### config.mk
export PLATFORM = ihp-sg13g2
export DESIGN_NAME = multi_cycle_ctrl_flat
export DESIGN_NICKNAME = d
export VERILOG_FILES = /design/src/rtl/multi_cycle_pkg.sv /design/src/rtl/multi_cycle_ctrl_if.sv /design/src/rtl/multi_cycle_ctrl_sat_counter.sv /design/src/rtl/multi_cycle_ctrl.sv /design/src/flat_wrapper.sv
export SDC_FILE = /design/constraint.sdc
export NUM_CORES = 1
export LEC_CHECK = 0
export BUFFER_PORTS_ARGS = -buffer_cell sg13g2_buf_2
export CAP_MARGIN = 20
export CORE_ASPECT_RATIO = 1.5
export CORE_MARGIN = 25
export CORE_UTILIZATION = 45
export DETAILED_ROUTE_END_ITERATION = 10
export GPL_TIMING_DRIVEN = 0
export HOLD_SLACK_MARGIN = 0.06
export PLACE_DENSITY = 0.69
export SKIP_CTS_REPAIR_TIMING = 1
export SLEW_MARGIN = 30
export SYNTH_ARGS = -nofsm -noshare
export SYNTH_HDL_FRONTEND = slang
export SYNTH_SLANG_ARGS = --single-unit
### constraint.sdc
create_clock -name clk_i -period 1.6 [get_ports clk_i]
set_clock_uncertainty 0.1 [all_clocks]
set_input_delay 0.16 -clock clk_i [delete_from_list [all_inputs] [get_ports clk_i]]
set_output_delay 0.16 -clock clk_i [all_outputs]
set_load 0.1 [all_outputs]
### src/rtl/multi_cycle_pkg.sv
// rtl/multi_cycle_pkg.sv - shared encodings for the multi-cycle MIPS-subset control unit
package multi_cycle_pkg;

    localparam logic [5:0] OP_RTYPE = 6'h00;
    localparam logic [5:0] OP_J     = 6'h02;
    localparam logic [5:0] OP_JAL   = 6'h03;
    localparam logic [5:0] OP_BEQ   = 6'h04;
    localparam logic [5:0] OP_BNE   = 6'h05;
    localparam logic [5:0] OP_ADDI  = 6'h08;
    localparam logic [5:0] OP_LUI   = 6'h0F;
    localparam logic [5:0] OP_LW    = 6'h23;
    localparam logic [5:0] OP_SW    = 6'h2B;

    localparam logic [5:0] FN_JR    = 6'h08;

    localparam logic [2:0] ALUOP_ADD   = 3'd0;
    localparam logic [2:0] ALUOP_SUB   = 3'd1;
    localparam logic [2:0] ALUOP_RTYPE = 3'd2;

    localparam logic [1:0] PCSRC_ALU    = 2'd0;
    localparam logic [1:0] PCSRC_ALUOUT = 2'd1;
    localparam logic [1:0] PCSRC_JUMP   = 2'd2;
    localparam logic [1:0] PCSRC_RS     = 2'd3;

    localparam logic [1:0] SRCB_RT      = 2'd0;
    localparam logic [1:0] SRCB_FOUR    = 2'd1;
    localparam logic [1:0] SRCB_IMM     = 2'd2;
    localparam logic [1:0] SRCB_IMM_SH2 = 2'd3;

    localparam logic [1:0] RDST_RT = 2'd0;
    localparam logic [1:0] RDST_RD = 2'd1;
    localparam logic [1:0] RDST_RA = 2'd2;

    localparam logic [1:0] WB_ALUOUT  = 2'd0;
    localparam logic [1:0] WB_MDR     = 2'd1;
    localparam logic [1:0] WB_LINK    = 2'd2;
    localparam logic [1:0] WB_LUI_IMM = 2'd3;

    // FETCH is zero so the debug state reads 0 while reset is held
    typedef enum logic [3:0] {
        ST_FETCH    = 4'd0,
        ST_DECODE   = 4'd1,
        ST_EXEC_R   = 4'd2,
        ST_WB_R     = 4'd3,
        ST_EXEC_I   = 4'd4,
        ST_WB_I     = 4'd5,
        ST_WB_LUI   = 4'd6,
        ST_MEM_ADDR = 4'd7,
        ST_MEM_RD   = 4'd8,
        ST_MEM_WB   = 4'd9,
        ST_MEM_WR   = 4'd10,
        ST_BRANCH   = 4'd11,
        ST_JUMP     = 4'd12,
        ST_TRAP     = 4'd13
    } state_e;

    function automatic logic is_jr(input logic [5:0] op, input logic [5:0] funct);
        return (op == OP_RTYPE) && (funct == FN_JR);
    endfunction

endpackage

### src/rtl/multi_cycle_ctrl_if.sv
// rtl/multi_cycle_ctrl_if.sv - unified memory port handshake between control unit and memory
interface multi_cycle_ctrl_if;

    logic mem_req_o;
    logic mem_we_o;
    logic iord_o;
    logic mem_ready_i;

    modport master (
        output mem_req_o,
        output mem_we_o,
        output iord_o,
        input  mem_ready_i
    );

    modport slave (
        input  mem_req_o,
        input  mem_we_o,
        input  iord_o,
        output mem_ready_i
    );

endinterface

### src/rtl/multi_cycle_ctrl_sat_counter.sv
// rtl/multi_cycle_ctrl_sat_counter.sv - saturating up-counter with synchronous clear
module sat_counter #(
    parameter int W = 32
) (
    input  logic         clk_i,
    input  logic         rst_n,
    input  logic         inc_i,
    input  logic         clear_i,
    output logic [W-1:0] cnt_o
);

    localparam logic [W-1:0] CNT_MAX = {W{1'b1}};
    localparam logic [W-1:0] CNT_ONE = {{(W-1){1'b0}}, 1'b1};

    logic [W-1:0] cnt_q;
    logic [W-1:0] cnt_d;

    always_comb begin
        cnt_d = cnt_q;
        if (clear_i) begin
            cnt_d = '0;
        end else if (inc_i && (cnt_q != CNT_MAX)) begin
            cnt_d = cnt_q + CNT_ONE;
        end
    end

    always_ff @(posedge clk_i or negedge rst_n) begin
        if (!rst_n) begin
            cnt_q <= '0;
        end else begin
            cnt_q <= cnt_d;
        end
    end

    assign cnt_o = cnt_q;

endmodule

### src/rtl/multi_cycle_ctrl.sv
// rtl/multi_cycle_ctrl.sv - multi-cycle control FSM sequencing shared ALU and unified memory port
module multi_cycle_ctrl
    import multi_cycle_pkg::*;
#(
    parameter int CNT_W       = 32,
    parameter int MEM_TIMEOUT = 16
) (
    input  logic                 clk_i,
    input  logic                 rst_n,
    input  logic [5:0]           op_i,
    input  logic [5:0]           funct_i,
    input  logic                 alu_zero_i,
    multi_cycle_ctrl_if.master   mem,
    output logic                 ir_write_o,
    output logic                 pc_write_o,
    output logic [1:0]           pc_src_o,
    output logic                 alu_src_a_o,
    output logic [1:0]           alu_src_b_o,
    output logic [2:0]           alu_op_o,
    output logic                 reg_write_o,
    output logic [1:0]           reg_dst_o,
    output logic [1:0]           wb_src_o,
    output logic [3:0]           state_o,
    output logic                 err_o,
    output logic [CNT_W-1:0]     cycle_cnt_o,
    output logic [CNT_W-1:0]     instr_cnt_o
);

    localparam logic [7:0] TMO_LIMIT = 8'(MEM_TIMEOUT);

    state_e     state_q, state_d;
    logic [7:0] tmo_q, tmo_d;
    logic       err_q, err_d;
    logic       retire;
    logic       tmo_hit;
    logic [7:0] tmo_inc;

    logic       mem_req_c, mem_we_c, iord_c, ir_write_c, pc_write_c;
    logic       alu_src_a_c, reg_write_c;
    logic [1:0] pc_src_c, alu_src_b_c, reg_dst_c, wb_src_c;
    logic [2:0] alu_op_c;

    // the current wait cycle is the last one allowed before a trap
    assign tmo_hit = (tmo_q == (TMO_LIMIT - 8'd1));
    assign tmo_inc = tmo_q + 8'd1;

    always_comb begin
        state_d     = state_q;
        tmo_d       = '0;
        retire      = 1'b0;
        mem_req_c   = 1'b0;
        mem_we_c    = 1'b0;
        iord_c      = 1'b0;
        ir_write_c  = 1'b0;
        pc_write_c  = 1'b0;
        pc_src_c    = PCSRC_ALU;
        alu_src_a_c = 1'b0;
        alu_src_b_c = SRCB_RT;
        alu_op_c    = ALUOP_ADD;
        reg_write_c = 1'b0;
        reg_dst_c   = RDST_RT;
        wb_src_c    = WB_ALUOUT;

        case (state_q)
            ST_FETCH: begin
                mem_req_c   = 1'b1;
                alu_src_b_c = SRCB_FOUR;
                if (mem.mem_ready_i) begin
                    ir_write_c = 1'b1;
                    pc_write_c = 1'b1;
                    state_d    = ST_DECODE;
                end else if (tmo_hit) begin
                    state_d = ST_TRAP;
                end else begin
                    tmo_d = tmo_inc;
                end
            end
            ST_DECODE: begin
                alu_src_b_c = SRCB_IMM_SH2;
                case (op_i)
                    OP_RTYPE:      state_d = is_jr(op_i, funct_i) ? ST_JUMP : ST_EXEC_R;
                    OP_ADDI:       state_d = ST_EXEC_I;
                    OP_LUI:        state_d = ST_WB_LUI;
                    OP_LW, OP_SW:  state_d = ST_MEM_ADDR;
                    OP_BEQ, OP_BNE: state_d = ST_BRANCH;
                    OP_J, OP_JAL:  state_d = ST_JUMP;
                    default:       state_d = ST_TRAP;
                endcase
            end
            ST_EXEC_R: begin
                alu_src_a_c = 1'b1;
                alu_op_c    = ALUOP_RTYPE;
                state_d     = ST_WB_R;
            end
            ST_WB_R: begin
                reg_write_c = 1'b1;
                reg_dst_c   = RDST_RD;
                retire      = 1'b1;
                state_d     = ST_FETCH;
            end
            ST_EXEC_I: begin
                alu_src_a_c = 1'b1;
                alu_src_b_c = SRCB_IMM;
                state_d     = ST_WB_I;
            end
            ST_WB_I: begin
                reg_write_c = 1'b1;
                retire      = 1'b1;
                state_d     = ST_FETCH;
            end
            ST_WB_LUI: begin
                reg_write_c = 1'b1;
                wb_src_c    = WB_LUI_IMM;
                retire      = 1'b1;
                state_d     = ST_FETCH;
            end
            ST_MEM_ADDR: begin
                alu_src_a_c = 1'b1;
                alu_src_b_c = SRCB_IMM;
                state_d     = (op_i == OP_LW) ? ST_MEM_RD : ST_MEM_WR;
            end
            ST_MEM_RD: begin
                mem_req_c = 1'b1;
                iord_c    = 1'b1;
                if (mem.mem_ready_i) begin
                    state_d = ST_MEM_WB;
                end else if (tmo_hit) begin
                    state_d = ST_TRAP;
                end else begin
                    tmo_d = tmo_inc;
                end
            end
            ST_MEM_WB: begin
                reg_write_c = 1'b1;
                wb_src_c    = WB_MDR;
                retire      = 1'b1;
                state_d     = ST_FETCH;
            end
            ST_MEM_WR: begin
                mem_req_c = 1'b1;
                mem_we_c  = 1'b1;
                iord_c    = 1'b1;
                if (mem.mem_ready_i) begin
                    retire  = 1'b1;
                    state_d = ST_FETCH;
                end else if (tmo_hit) begin
                    state_d = ST_TRAP;
                end else begin
                    tmo_d = tmo_inc;
                end
            end
            ST_BRANCH: begin
                alu_src_a_c = 1'b1;
                alu_op_c    = ALUOP_SUB;
                pc_src_c    = PCSRC_ALUOUT;
                pc_write_c  = alu_zero_i ^ (op_i == OP_BNE);
                retire      = 1'b1;
                state_d     = ST_FETCH;
            end
            ST_JUMP: begin
                pc_write_c = 1'b1;
                pc_src_c   = is_jr(op_i, funct_i) ? PCSRC_RS : PCSRC_JUMP;
                if (op_i == OP_JAL) begin
                    reg_write_c = 1'b1;
                    reg_dst_c   = RDST_RA;
                    wb_src_c    = WB_LINK;
                end
                retire  = 1'b1;
                state_d = ST_FETCH;
            end
            ST_TRAP: begin
                state_d = ST_TRAP;
            end
            default: begin
                state_d = ST_TRAP;
            end
        endcase

        err_d = err_q | (state_d == ST_TRAP);
    end

    always_ff @(posedge clk_i or negedge rst_n) begin
        if (!rst_n) begin
            state_q <= ST_FETCH;
            tmo_q   <= '0;
            err_q   <= 1'b0;
        end else begin
            state_q <= state_d;
            tmo_q   <= tmo_d;
            err_q   <= err_d;
        end
    end

    // gating with rst_n drops every enable the instant reset falls, abandoning any write
    assign mem.mem_req_o = rst_n & mem_req_c;
    assign mem.mem_we_o  = rst_n & mem_we_c;
    assign mem.iord_o    = rst_n & iord_c;
    assign ir_write_o    = rst_n & ir_write_c;
    assign pc_write_o    = rst_n & pc_write_c;
    assign pc_src_o      = rst_n ? pc_src_c    : 2'd0;
    assign alu_src_a_o   = rst_n & alu_src_a_c;
    assign alu_src_b_o   = rst_n ? alu_src_b_c : 2'd0;
    assign alu_op_o      = rst_n ? alu_op_c    : 3'd0;
    assign reg_write_o   = rst_n & reg_write_c;
    assign reg_dst_o     = rst_n ? reg_dst_c   : 2'd0;
    assign wb_src_o      = rst_n ? wb_src_c    : 2'd0;
    assign state_o       = state_q;
    assign err_o         = err_q;

    sat_counter #(.W(CNT_W)) u_cycle_cnt (
        .clk_i   (clk_i),
        .rst_n   (rst_n),
        .inc_i   (1'b1),
        .clear_i (1'b0),
        .cnt_o   (cycle_cnt_o)
    );

    sat_counter #(.W(CNT_W)) u_instr_cnt (
        .clk_i   (clk_i),
        .rst_n   (rst_n),
        .inc_i   (retire),
        .clear_i (1'b0),
        .cnt_o   (instr_cnt_o)
    );

endmodule
### src/flat_wrapper.sv
// flat-port wrapper written by rule: the top's interface ports become plain ports
module multi_cycle_ctrl_flat import multi_cycle_pkg::*;
#(
    parameter int CNT_W       = 32,
    parameter int MEM_TIMEOUT = 16
)
  (clk_i, rst_n, op_i, funct_i, alu_zero_i, ir_write_o, pc_write_o, pc_src_o, alu_src_a_o, alu_src_b_o, alu_op_o, reg_write_o, reg_dst_o, wb_src_o, state_o, err_o, cycle_cnt_o, instr_cnt_o, mem_mem_req_o, mem_mem_we_o, mem_iord_o, mem_mem_ready_i);
  multi_cycle_ctrl_if mem_i ();
  input  logic clk_i;
  input  logic rst_n;
  input  logic [5:0] op_i;
  input  logic [5:0] funct_i;
  input  logic alu_zero_i;
  output logic ir_write_o;
  output logic pc_write_o;
  output logic [1:0] pc_src_o;
  output logic alu_src_a_o;
  output logic [1:0] alu_src_b_o;
  output logic [2:0] alu_op_o;
  output logic reg_write_o;
  output logic [1:0] reg_dst_o;
  output logic [1:0] wb_src_o;
  output logic [3:0] state_o;
  output logic err_o;
  output logic [CNT_W-1:0] cycle_cnt_o;
  output logic [CNT_W-1:0] instr_cnt_o;
  output wire logic [$bits(mem_i.mem_req_o)-1:0] mem_mem_req_o;
  output wire logic [$bits(mem_i.mem_we_o)-1:0] mem_mem_we_o;
  output wire logic [$bits(mem_i.iord_o)-1:0] mem_iord_o;
  input wire logic [$bits(mem_i.mem_ready_i)-1:0] mem_mem_ready_i;
  assign mem_mem_req_o = mem_i.mem_req_o;
  assign mem_mem_we_o = mem_i.mem_we_o;
  assign mem_iord_o = mem_i.iord_o;
  assign mem_i.mem_ready_i = mem_mem_ready_i;
  multi_cycle_ctrl #(.CNT_W(CNT_W), .MEM_TIMEOUT(MEM_TIMEOUT)) u_core (.clk_i(clk_i), .rst_n(rst_n), .op_i(op_i), .funct_i(funct_i), .alu_zero_i(alu_zero_i), .mem(mem_i), .ir_write_o(ir_write_o), .pc_write_o(pc_write_o), .pc_src_o(pc_src_o), .alu_src_a_o(alu_src_a_o), .alu_src_b_o(alu_src_b_o), .alu_op_o(alu_op_o), .reg_write_o(reg_write_o), .reg_dst_o(reg_dst_o), .wb_src_o(wb_src_o), .state_o(state_o), .err_o(err_o), .cycle_cnt_o(cycle_cnt_o), .instr_cnt_o(instr_cnt_o));
endmodule
### ihp-sg13g2_excerpts/config.mk
# Excerpt of ihp-sg13g2/config.mk
# A value set with ?= is a default, which the design's own settings replace.
export DONT_USE_CELLS += \
sg13g2_lgcp_1 \
sg13g2_sighold \
sg13g2_slgcp_1 \
sg13g2_dfrbp_2
export IO_PLACER_V ?= Metal2
export IO_PLACER_H ?= Metal3
export CORE_MARGIN ?= 17.5
export PLACE_DENSITY ?= 0.65
export MIN_ROUTING_LAYER    ?= Metal2
export MAX_ROUTING_LAYER    ?= Metal5
### ihp-sg13g2_excerpts/tech.lef
# Excerpt of ihp-sg13g2/lef/sg13g2_tech.lef
LAYER Metal1
  TYPE ROUTING ;
  DIRECTION HORIZONTAL ;
  PITCH 0.42 ;
  WIDTH 0.16 ;
END Metal1
LAYER Metal2
  TYPE ROUTING ;
  DIRECTION VERTICAL ;
  PITCH 0.48 ;
  WIDTH 0.20 ;
END Metal2
LAYER Metal3
  TYPE ROUTING ;
  DIRECTION HORIZONTAL ;
  PITCH 0.42 ;
  WIDTH 0.20 ;
END Metal3
LAYER Metal4
  TYPE ROUTING ;
  DIRECTION VERTICAL ;
  PITCH 0.48 ;
  WIDTH 0.20 ;
END Metal4
LAYER Metal5
  TYPE ROUTING ;
  DIRECTION HORIZONTAL ;
  PITCH 0.42 ;
  WIDTH 0.20 ;
END Metal5
# Excerpt of ihp-sg13g2/lef/sg13g2_stdcell.lef
SITE CoreSite
  CLASS CORE ;
  SIZE 0.48 BY 3.78 ;
END CoreSite
### ihp-sg13g2_excerpts/setRC.tcl
# Excerpt of ihp-sg13g2/setRC.tcl
# kohm/um and pF/um, for estimates until the routed wires are extracted.
set_layer_rc -layer Metal2 -resistance 2.53519E-03 -capacitance 1.69121E-04
set_layer_rc -layer Metal3 -resistance 1.54329E-03 -capacitance 1.82832E-04
set_layer_rc -layer Metal4 -resistance 6.31424E-04 -capacitance 1.66454E-04
set_layer_rc -layer Metal5 -resistance 6.84051E-04 -capacitance 8.57431E-05
set_wire_rc -signal -resistance 2.07259E-03 -capacitance 1.73072E-04
set_wire_rc -clock -resistance 2.48603E-03 -capacitance 1.44812E-04
### ihp-sg13g2_excerpts/cells.lib
/* Parts of the Liberty data used for synthesis and timing (excerpt, values as in the source). It
   holds, for a selection of cell families, the type with the most total area after synthesis (run
   1). Some cells of the worst setup path after synthesis (run 1) are included. Delay tables are
   given for some arcs of that path. The other tables are samples, cut to their first index points.
   Everything else is left out. */
/* ihp-sg13g2/lib/sg13g2_stdcell_typ_1p20V_25C.lib */
library (sg13g2_stdcell_typ_1p20V_25C) {
  delay_model : table_lookup;
  capacitive_load_unit (1,pf);
  leakage_power_unit : "1pW";
  time_unit : "1ns";
  voltage_unit : "1V";
  input_threshold_pct_fall : 50;
  input_threshold_pct_rise : 50;
  nom_temperature : 25;
  nom_voltage : 1.2;
  output_threshold_pct_fall : 50;
  output_threshold_pct_rise : 50;
  slew_lower_threshold_pct_fall : 20;
  slew_lower_threshold_pct_rise : 20;
  slew_upper_threshold_pct_fall : 80;
  slew_upper_threshold_pct_rise : 80;
  operating_conditions (sg13g2_stdcell_typ_1p20V_25C) {
    process : 1;
    temperature : 25;
    voltage : 1.2;
  }
  lu_table_template (TIMING_DELAY_7x7ds1) {
    variable_1 : input_net_transition;
    variable_2 : total_output_net_capacitance;
  }
  power_lut_template (passive_POWER_7x1ds1) {
    variable_1 : input_transition_time;
  }
  cell (sg13g2_dfrbpq_1) {
    area : 48.9888;
    cell_leakage_power : 510.516;
    pin (Q) {
      direction : "output";
      function : "IQ";
      timing () {
        related_pin : "CLK";
        timing_sense : non_unate;
        timing_type : rising_edge;
        cell_fall (TIMING_DELAY_7x7ds1) {
          index_1 ("0.0186, 0.0966, 0.174, 0.3294, 0.6408, 1.263, 2.5074");
          index_2 ("0.001, 0.0234, 0.039, 0.0648, 0.108, 0.18, 0.3");
          values ( \
            "0.154285, 0.209118, 0.243731, 0.300859, 0.396453, 0.555453, 0.820278", \
            "0.191894, 0.246853, 0.281603, 0.338701, 0.434144, 0.593605, 0.857955", \
            "0.217177, 0.272107, 0.306819, 0.363899, 0.459339, 0.618299, 0.883161", \
            "0.253708, 0.308658, 0.343414, 0.400468, 0.495945, 0.654813, 0.919667", \
            "0.304544, 0.359502, 0.394272, 0.451322, 0.546755, 0.705678, 0.97054", \
            "0.373717, 0.428682, 0.463415, 0.520528, 0.615938, 0.774976, 1.03977", \
            "0.460282, 0.51517, 0.549932, 0.607023, 0.702482, 0.861511, 1.12629" \
          );
        }
      }
    }
    pin (CLK) {
      direction : "input";
      capacitance : 0.00276968;
      rise_capacitance : 0.00296935;
      fall_capacitance : 0.00253673;
      internal_power () {
        rise_power (passive_POWER_7x1ds1) {
          index_1 ("0.0186, 0.0966");
          values ( \
            "0.0110468, 0.0106605" \
          );
        }
      }
    }
    pin (D) {
      direction : "input";
      capacitance : 0.00141962;
      rise_capacitance : 0.00140953;
      fall_capacitance : 0.00142972;
    }
    pin (RESET_B) {
      direction : "input";
      capacitance : 0.00508666;
      rise_capacitance : 0.00509659;
      fall_capacitance : 0.00507838;
    }
    ff (IQ,IQN) {
      clear : "RESET_B'";
      clocked_on : "CLK";
      next_state : "D";
    }
  }
  cell (sg13g2_nand2_1) {
    area : 7.2576;
    cell_leakage_power : 81.2456;
    pin (Y) {
      direction : "output";
      function : "!(A*B)";
    }
    pin (A) {
      direction : "input";
      capacitance : 0.00288593;
      rise_capacitance : 0.00292764;
      fall_capacitance : 0.00284422;
    }
    pin (B) {
      direction : "input";
      capacitance : 0.00297812;
      rise_capacitance : 0.00309603;
      fall_capacitance : 0.0028602;
    }
  }
  cell (sg13g2_nor4_1) {
    area : 10.8864;
    pin (Y) {
      direction : "output";
      function : "!(A+B+C+D)";
      timing () {
        related_pin : "D";
        timing_sense : negative_unate;
        timing_type : combinational;
        cell_rise (TIMING_DELAY_7x7ds1) {
          index_1 ("0.0186, 0.0966, 0.174, 0.3294, 0.6408, 1.263, 2.5074");
          index_2 ("0.001, 0.0234, 0.039, 0.0648, 0.108, 0.18, 0.3");
          values ( \
            "0.0712824, 0.340684, 0.524092, 0.827121, 1.33399, 2.17858, 3.58569", \
            "0.0957404, 0.36616, 0.550425, 0.854404, 1.36177, 2.2068, 3.61504", \
            "0.114737, 0.393262, 0.577371, 0.881373, 1.38924, 2.23396, 3.64324", \
            "0.142229, 0.450934, 0.636209, 0.939482, 1.44672, 2.29249, 3.70033", \
            "0.181979, 0.553765, 0.752806, 1.06226, 1.56895, 2.41377, 3.82111", \
            "0.239627, 0.705366, 0.941185, 1.28362, 1.81035, 2.65385, 4.05714", \
            "0.326447, 0.919395, 1.21411, 1.62979, 2.23262, 3.13332, 4.55137" \
          );
        }
      }
    }
    pin (A) {
      direction : "input";
      capacitance : 0.00298675;
      rise_capacitance : 0.0029524;
      fall_capacitance : 0.00302109;
    }
    pin (B) {
      direction : "input";
      capacitance : 0.003003;
      rise_capacitance : 0.00299387;
      fall_capacitance : 0.00301212;
    }
    pin (C) {
      direction : "input";
      capacitance : 0.00297233;
      rise_capacitance : 0.00298617;
      fall_capacitance : 0.00295848;
    }
    pin (D) {
      direction : "input";
      capacitance : 0.00283259;
      rise_capacitance : 0.00292446;
      fall_capacitance : 0.00274073;
    }
  }
  cell (sg13g2_xnor2_1) {
    area : 14.5152;
    cell_leakage_power : 194.767;
    pin (Y) {
      direction : "output";
      function : "!(A^B)";
    }
    pin (A) {
      direction : "input";
      capacitance : 0.00562179;
      rise_capacitance : 0.00565498;
      fall_capacitance : 0.0055886;
    }
    pin (B) {
      direction : "input";
      capacitance : 0.00508831;
      rise_capacitance : 0.00510961;
      fall_capacitance : 0.00506701;
    }
  }
}
; Cells and area after synthesis (run 1), for the excerpt's cell types
[synth_cell_usage]
columns = cell, count, total_area_um2
row1 = dfrbpq_1, 77, 3772.1
row2 = xnor2_1, 42, 609.6
row3 = nand2_1, 38, 275.8
row4 = nor4_1, 8, 87.1
row5 = other types (29), 268, 2665.3
row6 = all cells, 433, 7410.0

; Cell delays on the worst setup path before layout (run 1)
; Ideal clock, no wire load.
[synth_launch]
kind = flip-flop to output port
launch_clk_at_ns = 0.0000
[synth_path_arcs]
columns = cell, arc, edge_in_out, input_slew_ns, output_load_pF, cell_delay_ns
row1 = dfrbpq_1, CLK -> Q, rise -> fall, 0.0000, 0.1022, 0.3747
row2 = buf_1, A -> X, fall -> fall, 0.3140, 0.0163, 0.1721
row3 = buf_1, A -> X, fall -> fall, 0.0657, 0.0289, 0.1408
row4 = inv_1, A -> Y, fall -> rise, 0.0964, 0.0239, 0.1287
row5 = nand2b_1, B -> Y, rise -> fall, 0.1120, 0.0113, 0.1145
row6 = nor4_1, D -> Y, fall -> rise, 0.0858, 0.1030, 1.2991
row7 = nor2_1, B -> Y, rise -> fall, 1.7204, 0.0031, 0.1470
row8 = o21ai_1, B1 -> Y, fall -> rise, 0.1873, 0.1000, 0.4551
[synth_capture]
arrival_time_ns = 2.8320
required_ns = 1.3400
path_slack_ns = -1.4920

==> flow_metrics.py, run 1 <==
metrics = {
    "place": {
        "place_congestion": 0.5676,
        "place_hpwl_mm": 12.35,
        "place_ws_ns": -0.1719,
        "portBuffers": 99,
        "place_area_mm2": 0.008740,
    },
    "final_layout": {
        "regArea_mm2": 0.003874,
        "final_area_mm2": 0.01015,
        "n_fill_cell": 802,
        "synthToLayoutAreaGrowth_pct": 36.97,
        "multi_input_area_mm2": 0.003485,
        "fin_nets": 622,
        "layout_common_cells": "buf_2, buf_1, dfrbpq_2, xnor2_1, nand2_1",
        "drive_gt1_share_pct": 36.75,
        "final_common_cell": "buf_2",
        "antenna_cells": 0,
    },
    "grt": {
        "grt_antenna_before_repair": 0,
        "grt_use_total_pct": 6.694,
        "grt_pass1_vias": 3517,
        "grt_start_max_net_pins": 17,
        "grt_pass1_wl_mm": 24.07,
        "grt-ovfl-total": 0,
    },
    "critical_path": {
        "crit_fanout": 8,
        "criticalPathCategory": "register to output pin",
        "critPathLaunch": "u_core.state_o[3]",
        "cp_cell_sequence": "buf_8, buf_16, buf_16, nor2b_2, nand2_2, or2_1, o21ai_1, buf_8",
        "critPathArrivalTime_ns": 1.33,
        "r2r_start": "u_core.state_o[1]",
        "critPathMaxStageDelay_ns": 0.20,
        "crit_family": "buffers and inverters",
        "path_buf_inv": 4,
        "startpoint_type": "register",
        "endpoint_kind": "output pin",
        "slowest_stage": "dfrbpq_2",
        "cp.required_ns": 1.34,
    },
    "timing": {
        "setup_tns_ns": 0,
        "timing.final.ws_setup_ns": 0.01063,
        "tightest_slew_ns": 0.3077,
        "fmax_mhz": 629.2,
        "post-route-period-util_pct": 99.34,
        "hold_violations": 0,
        "finalSetupViolations": 0,
        "slew_headroom_pct": 87.73,
        "rsz0062_at_grt": "yes",
        "fanout_violations": 1,
        "drv_slew": 0,
        "fin_crit_ns": 1.589,
    },
    "floorplan": {
        "ios": 103,
        "fp.dieH_um": 207.2,
        "fp.dieW_um": 154.8,
        "start_util_pct": 45.90,
        "taps": 0,
        "die_area_mm2": 0.03206,
        "rows": 41,
        "fp.coreArea_mm2": 0.01614,
    },
    "min_path": {
        "hold_class": "input port to register",
        "min_from": "op_i[1]",
    },
    "logic_synthesis": {
        "syn-cell-area_mm2": 0.007410,
        "syn_avg_cell_area_um2": 17.11,
        "synth_top_area_share_pct": 50.91,
        "syn_nets": 449,
        "postSynthCellCount": 433,
        "ys_ff_latch": 77,
        "synth.area.top_cells": "dfrbpq_1, xnor2_1, nand2_1",
        "ys_types": 33,
        "synth-seq-area-share_pct": 50.91,
        "ys_warn_count": 1,
        "yosysTopAreaCell": "dfrbpq_1",
    },
    "route": {
        "drtIter0Drc": 221,
        "drt-vias-per-instance": 5.937,
        "wirelength_mm": 16.15,
        "vias": 3651,
        "drc": 0,
        "firstDrtPassIters": 4,
        "antenna_left": 0,
        "wl_per_cell_um": 26.26,
    },
    "run": {
        "cap_violations": 0,
    },
    "clocking": {
        "cts_max_level": 4,
        "path_clk_slew_ns": 0.03,
        "clk_latency_ns": 0.29,
        "cts_buffers": 17,
        "cts_sinks": 77,
        "cts.path.max_buffers": 2,
        "cts_root_buffer": "buf_8",
        "cts_tree": "done",
    },
    "run_status": {
        "status": "finished, violations left",
        "violations": "max-fanout violations",
    },
    "power_and_ir_drop": {
        "p_leak_nw": 460.0,
        "pwr_density_cell_mw_per_mm2": 721.8,
        "vdd_drop_max_v": 0.01166,
    },
}
[area by class of cell]
cell class                 instances  area share, %
clock buffer                      25          7.955
timing repair buffer             157          15.34
buffer                            19          3.110
clock inverter                     3         0.1609
sequential                        77          38.17
inverter                          15         0.8581
multi-input combinational        318          34.34
tie                                1        0.07150
[registers in the layout, indices dropped and copies added (netlist names)]
name                      count
u_core.err_o                  1
u_core.state_o                4
u_core.u_cycle_cnt.cnt_o     32
u_core.tmo_q                  8
u_core.u_instr_cnt.cnt_o     32
[synth_stat cells (all sizes together)]
master / n
dfrbpq: 77
xnor2: 42
nand2: 38
nor2: 34
nand3: 25
a21oi: 22
buf: 22
xor2: 19
nand4: 18
nor3: 17
inv: 15
and2: 14
and3: 14
o21ai: 14
nor2b: 10
nor4: 10
and4: 8
nand2b: 8
or2: 6
a21o: 5
a221oi: 4
nand3b: 3
or4: 3
mux2: 2
a22oi: 1
or3: 1
tielo: 1
[logic make-up (layout without fill, tap and decap cells)]
family	count (synthesis)	in the layout	synth area share [%]
other	1	1	0.09794
muxes	2	2	0.4897
xor gates and xnor gates	61	61	11.95
AOI/OAI and AO/OA	46	46	6.268
and+or+nand+nor	209	209	26.52
DFF	77	77	50.91
buffers and inverters	37	219	3.771
[per-stage QoR]
step	power (mW)	util [%]	instances	hold slack [ns]
5_1_grt	7.590	62.88	615	0.1090
4_1_cts	6.981	59.24	582	0.09128
3_5_place_dp	4.766	54.14	554	0.1749
6_report	7.326	62.88	615	0.09661
3_3_place_gp	4.714	53.15	532	0.1676
2_1_floorplan	4.354	-	433	0.1570
[worst paths after layout]
check,to,slack [ns],depth (start not counted)
worst max register to register,u_core.u_instr_cnt.cnt_o[17],0.02,11
worst min-delay path,u_core.state_o[0],0.1,4
max in group asynchronous,u_core.state_o[3],0.72,4
worst min register to register,u_core.u_cycle_cnt.cnt_o[21],0.18,1
worst max-delay path,pc_write_o,0.01,8
min in group asynchronous,u_core.u_cycle_cnt.cnt_o[8],0.27,3
[routing by layer]
layer | wire, µm | GRT usage [%]
Metal2 | 9115 | 18.19
Metal3 | 6644 | 9.617
Metal4 | 390 | 0
Metal5 | 0 | 0
[report_power, final]
group / switching (mW) / internal (mW)
Clock: 0.631 / 1.56
Sequential: 0.0865 / 2.83
Combinational: 1.35 / 0.873
Total: 2.07 / 5.26
[worst reg2reg max path: stages (launching register included)]
cell      delay [ns]
dfrbpq_2        0.19
buf_8           0.08
o21ai_1         0.15
o21ai_1         0.12
buf_1           0.09
a21o_1          0.12
buf_8           0.09
nor3_2          0.11
buf_2           0.12
buf_8           0.08
nand3_1         0.10
xnor2_1         0.11
Note: power is estimated with default switching activity, not from simulation.
==> run 2: changes to the inputs <==
PLACE_DENSITY = 0.81   (was 0.69)
==> run 2 against run 1 <==
  * Total power is 2.2% lower
  * Die area unchanged
  * Via count is 1.2% lower
  * Sequential share of layout area increased by 0.62 points
  * Final area down 1.6%
  * Clock power hardly changed
  * Combinational power is 7% lower
  * Cell count fell by 2.0%
  * The flow still finishes with violations (max-fanout violations)
  * Sequential power about the same
  * Global-route usage about the same
==> flow_metrics.py, run 2 (synthesized netlist as in run 1, its figures left out) <==
metrics = {
    "critical_path": {
        "critPathArrivalTime_ns": 1.34,
        "reg2reg_depth": 9,
        "startpoint_type": "register",
        "r2r_end": "u_core.u_instr_cnt.cnt_o[17]",
        "criticalPathCategory": "register to output pin",
        "reg2reg_slack_ns": 0.07,
        "r2r_start": "u_core.u_instr_cnt.cnt_o[0]",
        "endpoint_kind": "output pin",
        "cp.required_ns": 1.34,
        "crit_fanout": 8,
    },
    "grt": {
        "metal4_usage_pct": 0,
        "grt-ovfl-total": 0,
        "grt_pass1_wl_mm": 24.18,
        "grt_start_max_net_pins": 17,
        "gr-max-usage-layer": "Metal2",
        "grt_antenna_before_repair": 0,
        "use_metal3_pct": 10.14,
        "grt_use_total_pct": 6.734,
        "grt_pass1_vias": 3518,
        "grt.metal2_usage_pct": 17.69,
    },
    "route": {
        "wirelength_mm": 16.03,
        "firstDrtPassIters": 4,
        "wl_per_cell_um": 26.59,
        "vias": 3607,
        "drc": 0,
        "drtIter0Drc": 220,
        "drt-vias-per-instance": 5.982,
        "antenna_left": 0,
    },
    "timing": {
        "finalSetupViolations": 0,
        "fmax_mhz": 626.3,
        "hold_violations": 0,
        "fanout_violations": 1,
        "drv_slew": 0,
        "tightest_slew_ns": 0.3196,
        "fin_crit_ns": 1.597,
        "rsz0062_at_grt": "yes",
        "hold_ws_ns": 0.09229,
        "slew_headroom_pct": 87.25,
        "post-route-period-util_pct": 99.79,
        "timing.final.ws_setup_ns": 0.003289,
        "setup_tns_ns": 0,
    },
    "run_status": {
        "violations": "max-fanout violations",
        "status": "finished, violations left",
    },
    "floorplan": {
        "fp.dieW_um": 154.8,
        "fp.coreArea_mm2": 0.01614,
        "ios": 103,
        "start_util_pct": 45.90,
        "rows": 41,
        "die_area_mm2": 0.03206,
        "taps": 0,
        "fp.dieH_um": 207.2,
    },
    "place": {
        "place_congestion": 0.5507,
        "place_hpwl_mm": 12.55,
        "portBuffers": 99,
        "place_ws_ns": -0.1940,
    },
    "clocking": {
        "cts_tree": "done",
        "cts_root_buffer": "buf_8",
        "cts.path.max_buffers": 2,
        "cts_max_level": 4,
        "cts_sinks": 77,
        "path_clk_slew_ns": 0.03,
        "clk_latency_ns": 0.29,
        "cts_buffers": 17,
    },
    "min_path": {
        "holdPathEnd": "u_core.tmo_q[0]",
        "hold_class": "input port to register",
        "min_from": "mem_mem_ready_i",
        "min_path_cells": 4,
    },
    "final_layout": {
        "synthToLayoutAreaGrowth_pct": 34.77,
        "layout_common_cells": "buf_2, dfrbpq_2, buf_1, xnor2_1, nand2_1",
        "antenna_cells": 0,
        "fin_util_pct": 61.86,
        "drive_gt1_share_pct": 37.31,
        "final_common_cell": "buf_2",
        "n_fill_cell": 786,
        "fin_nets": 610,
    },
    "power_and_ir_drop": {
        "pwr_density_cell_mw_per_mm2": 717.5,
        "p_leak_nw": 469.9,
        "vdd_drop_max_v": 0.008499,
        "p_total_mw": 7.166,
    },
    "run": {
        "cap_violations": 0,
    },
}
## run 2: changes by cell type in the layout (fill, tap and decap cells not counted), moves of 2 or more
cell     previous run  this run
buf_1              60        49
buf_2              98       102
buf_4               8         6
buf_8              16        14
nor2b_1             8         6
nor2b_2             2         4
## run 2: worst max-delay path by stage
stage                                 start         end  depth (start not counted)
final                     u_core.state_o[3]  pc_write_o                          8
after global routing      u_core.state_o[3]  pc_write_o                          8
after CTS                 u_core.state_o[3]  pc_write_o                          9
after detailed placement  u_core.state_o[3]  pc_write_o                          9
after global placement                rst_n  pc_write_o                          7
after floorplan           u_core.state_o[3]  pc_write_o                          6
## run 2: routing by layer
metal	up-vias	share of wire, %	wire, µm
Metal1	1884	-	-
Metal2	1659	55	8876
Metal3	64	43	6826
Metal4	0	2.1	329
Metal5	-	0	0
## run 2: critical path, cell delays in order, from the launching register on
cell,delay (ns)
dfrbpq_2,0.19
buf_8,0.09
buf_8,0.08
buf_16,0.07
nor2b_2,0.12
nand2_2,0.08
or2_1,0.14
o21ai_1,0.14
buf_8,0.15
## run 2: through the flow
stage,instances,instance area (µm²)
global route,603,9986
global placement,532,8580
CTS,581,9556
floorplan,433,7682
finish,603,9986
detailed placement,553,8733
## run 2: cell type report
type                       instances  area [µm²]  area share, %
sequential                        77        3874          38.79
multi-input combinational        318        3487          34.92
timing repair buffer             145        1442          14.44
clock buffer                      25       807.4          8.085
buffer                            19       264.9          2.653
inverter                          15       87.09         0.8721
clock inverter                     3       16.33         0.1635
tie                                1       7.258        0.07267
## run 2: power by group
group / switching [mW] / total (mW) / internal, mW
logic: 1.31 / 2.07 / 0.756
clock network: 0.635 / 2.19 / 1.56
registers: 0.0819 / 2.91 / 2.83
==> run 3: changes to the inputs <==
RECOVER_POWER = 25   (was not set)
SETUP_SLACK_MARGIN = 0.2   (was not set)
==> run 3 against run 2 <==
  * The flow finishes with violations (max-fanout violations, negative setup slack)
  * Cell count rose by 12%
  * First-iteration DRC count rose by 61%
  * Sequential power about the same
  * Hold slack better by 0.014 ns
  * Via count increased by 17%
  * Fmax fell by 11%
  * Register-to-register slack worse by 0.09 ns
  * Combinational power up 23%
  * Non-clock buffer count increased by 72
  * Clock power is essentially flat
  * Critical path depth unchanged
  * Die area did not move
  * Largest cell class unchanged
==> flow_metrics.py, run 3 (synthesized netlist as in run 1, its figures left out) <==
metrics = {
    "run_status": {
        "status": "finished, violations left",
        "violations": "max-fanout violations, negative setup slack",
    },
    "power_and_ir_drop": {
        "p_comb_share_pct": 33.4,
        "intPower_mw": 5.434,
        "swShare_pct": 28.89,
        "p_switching_mw": 2.208,
        "seq_power_share_pct": 37.9,
        "vdd_drop_max_v": 0.009456,
        "p_leak_nw": 429.1,
        "pwr_density_cell_mw_per_mm2": 683.1,
        "p_clk_share_pct": 28.7,
    },
    "floorplan": {
        "rows": 41,
        "ios": 103,
        "fp.coreArea_mm2": 0.01614,
        "fp.dieH_um": 207.2,
        "start_util_pct": 45.90,
        "taps": 0,
        "fp.dieW_um": 154.8,
        "die_area_mm2": 0.03206,
    },
    "grt": {
        "grt_pass1_vias": 3599,
        "grt_start_max_net_pins": 17,
        "grt_use_total_pct": 6.806,
        "grt-ovfl-total": 0,
        "grt_antenna_before_repair": 0,
        "grt_pass1_wl_mm": 24.45,
    },
    "clocking": {
        "cts_sinks": 77,
        "path_clk_slew_ns": 0.03,
        "cts_tree": "done",
        "clk_latency_ns": 0.30,
        "cts_buffers": 17,
        "cts_max_level": 4,
        "cts.path.max_buffers": 2,
        "cts_root_buffer": "buf_8",
    },
    "route": {
        "antenna_left": 0,
        "wl_metal2_mm": 10.82,
        "wl_per_cell_um": 29.25,
        "drt-vias-per-instance": 6.297,
        "firstDrtPassIters": 5,
        "drtIter0Drc": 354,
        "wl_metal3_mm": 7.676,
        "wirelength_mm": 19.69,
        "dr_wl_metal4_mm": 1.144,
        "vias": 4238,
        "drc": 0,
    },
    "final_layout": {
        "synthToLayoutAreaGrowth_pct": 51.00,
        "antenna_cells": 0,
        "drive_gt1_share_pct": 42.79,
        "layout_common_cells": "buf_1, buf_2, dfrbpq_2, xnor2_1, buf_8",
        "fin_cells": 673,
        "fin_nets": 682,
        "n_fill_cell": 665,
        "final_common_cell": "buf_1",
    },
    "critical_path": {
        "slowest_stage": "nor4_2",
        "startpoint_type": "register",
        "critPathMaxStageDelay_ns": 0.24,
        "endpoint_kind": "output pin",
        "cp_cell_sequence": "buf_8, buf_16, nand2b_1, nand2b_2, nor4_2, nor2_1, o21ai_1, buf_8",
        "crit_family": "simple AND/OR/NAND/NOR gates",
        "path_buf_inv": 3,
        "cp.required_ns": 1.34,
        "critPathArrivalTime_ns": 1.54,
        "critPathMostFrequentCell": "buf_8",
        "crit_fanout": 7,
        "criticalPathCategory": "register to output pin",
    },
    "timing": {
        "setup_tns_ns": -0.3657,
        "slew_headroom_pct": 86.71,
        "timing.final.ws_setup_ns": -0.1958,
        "tightest_slew_ns": 0.3333,
        "drv_slew": 0,
        "fmax_mhz": 556.8,
        "rsz0062_at_grt": "yes",
        "post-route-period-util_pct": 112.2,
        "finalSetupViolations": 6,
        "hold_violations": 0,
        "fin_crit_ns": 1.796,
        "fanout_violations": 1,
    },
    "place": {
        "place_congestion": 0.5584,
        "place_hpwl_mm": 12.63,
        "placed_cells": 553,
        "portBuffers": 99,
    },
    "run": {
        "cap_violations": 0,
    },
    "min_path": {
        "hold_class": "input port to register",
    },
}
run 3: cell types whose count changed in the layout (fill, tap and decap cells not counted), moves of 5 or more:
cell,delta
nand2_2,+13
buf_16,+6
dfrbpq_2,+5
a21oi_1,-6
nor2_1,-8
a21oi_2,+6
buf_2,-6
dfrbpq_1,-5
buf_8,+18
nand2_1,-13
nor2_2,+8
buf_1,+50
run 3: power by group through the flow:
| stage | Clock [mW] | Sequential, mW | Combinational [mW] |
|---|---|---|---|
| CTS | 2.20 | 2.91 | 1.85 |
| finish | 2.19 | 2.90 | 2.55 |
| detailed placement | 0 | 2.93 | 1.85 |
| global placement | 0 | 2.93 | 1.80 |
| floorplan | 0 | 3.35 | 1.03 |
| global route | 2.30 | 2.91 | 2.68 |
run 3: area by class of cell:
type | instances | area, µm² | share of cell area [%]
multi-input cells | 318 | 3634 | 32.48
flip-flops and latches | 77 | 3883 | 34.70
inverters | 15 | 99.79 | 0.8918
clock buffers | 23 | 792.9 | 7.086
repair buffers | 214 | 2339 | 20.90
plain buffers | 22 | 417.3 | 3.730
clock inverters | 3 | 16.33 | 0.1459
tie cells | 1 | 7.258 | 0.06486
run 3: per-stage QoR:
step / hold WS [ns] / power (mW) / utilization [%] / worst slack [ns] / instance area (µm²)
detailed placement: 0.1788 / 4.782 / 54.94 / -0.2442 / 8869
floorplan: 0.1570 / 4.380 / - / -0.5931 / 7818
CTS: 0.08327 / 6.970 / 59.95 / -0.5684 / 9678
finish: 0.1059 / 7.643 / 69.32 / -0.1958 / 11190
global placement: 0.1730 / 4.724 / 54.00 / -0.5329 / 8716
global route: 0.1220 / 7.888 / 69.32 / -0.2759 / 11190
run 3: final timing paths:
check / cells after the start / startpoint / slack (ns) / to
worst max-delay path: 8 / u_core.state_o[3] / -0.20 / pc_write_o
worst min-delay path: 4 / mem_mem_ready_i / 0.11 / u_core.tmo_q[4]
worst max register to register: 10 / u_core.state_o[0] / -0.02 / u_core.u_instr_cnt.cnt_o[26]
worst min register to register: 1 / u_core.u_cycle_cnt.cnt_o[5] / 0.19 / u_core.u_cycle_cnt.cnt_o[5]
max in group asynchronous: 4 / rst_n / 0.69 / u_core.u_cycle_cnt.cnt_o[14]
min in group asynchronous: 2 / rst_n / 0.17 / u_core.u_instr_cnt.cnt_o[4]
run 3: worst min-delay path, cell delays in order:
cell    delay, ns
buf_2        0.08
or3_1        0.11
buf_8        0.07
nor2_1       0.03
run 3: metal layers:
layer,up-vias,GRT usage [%],share of wire (%)
Metal1,2016,-,-
Metal2,2017,18.23,55
Metal5,-,0,0.25
Metal4,2,0.2010,5.8
Metal3,203,9.825,39
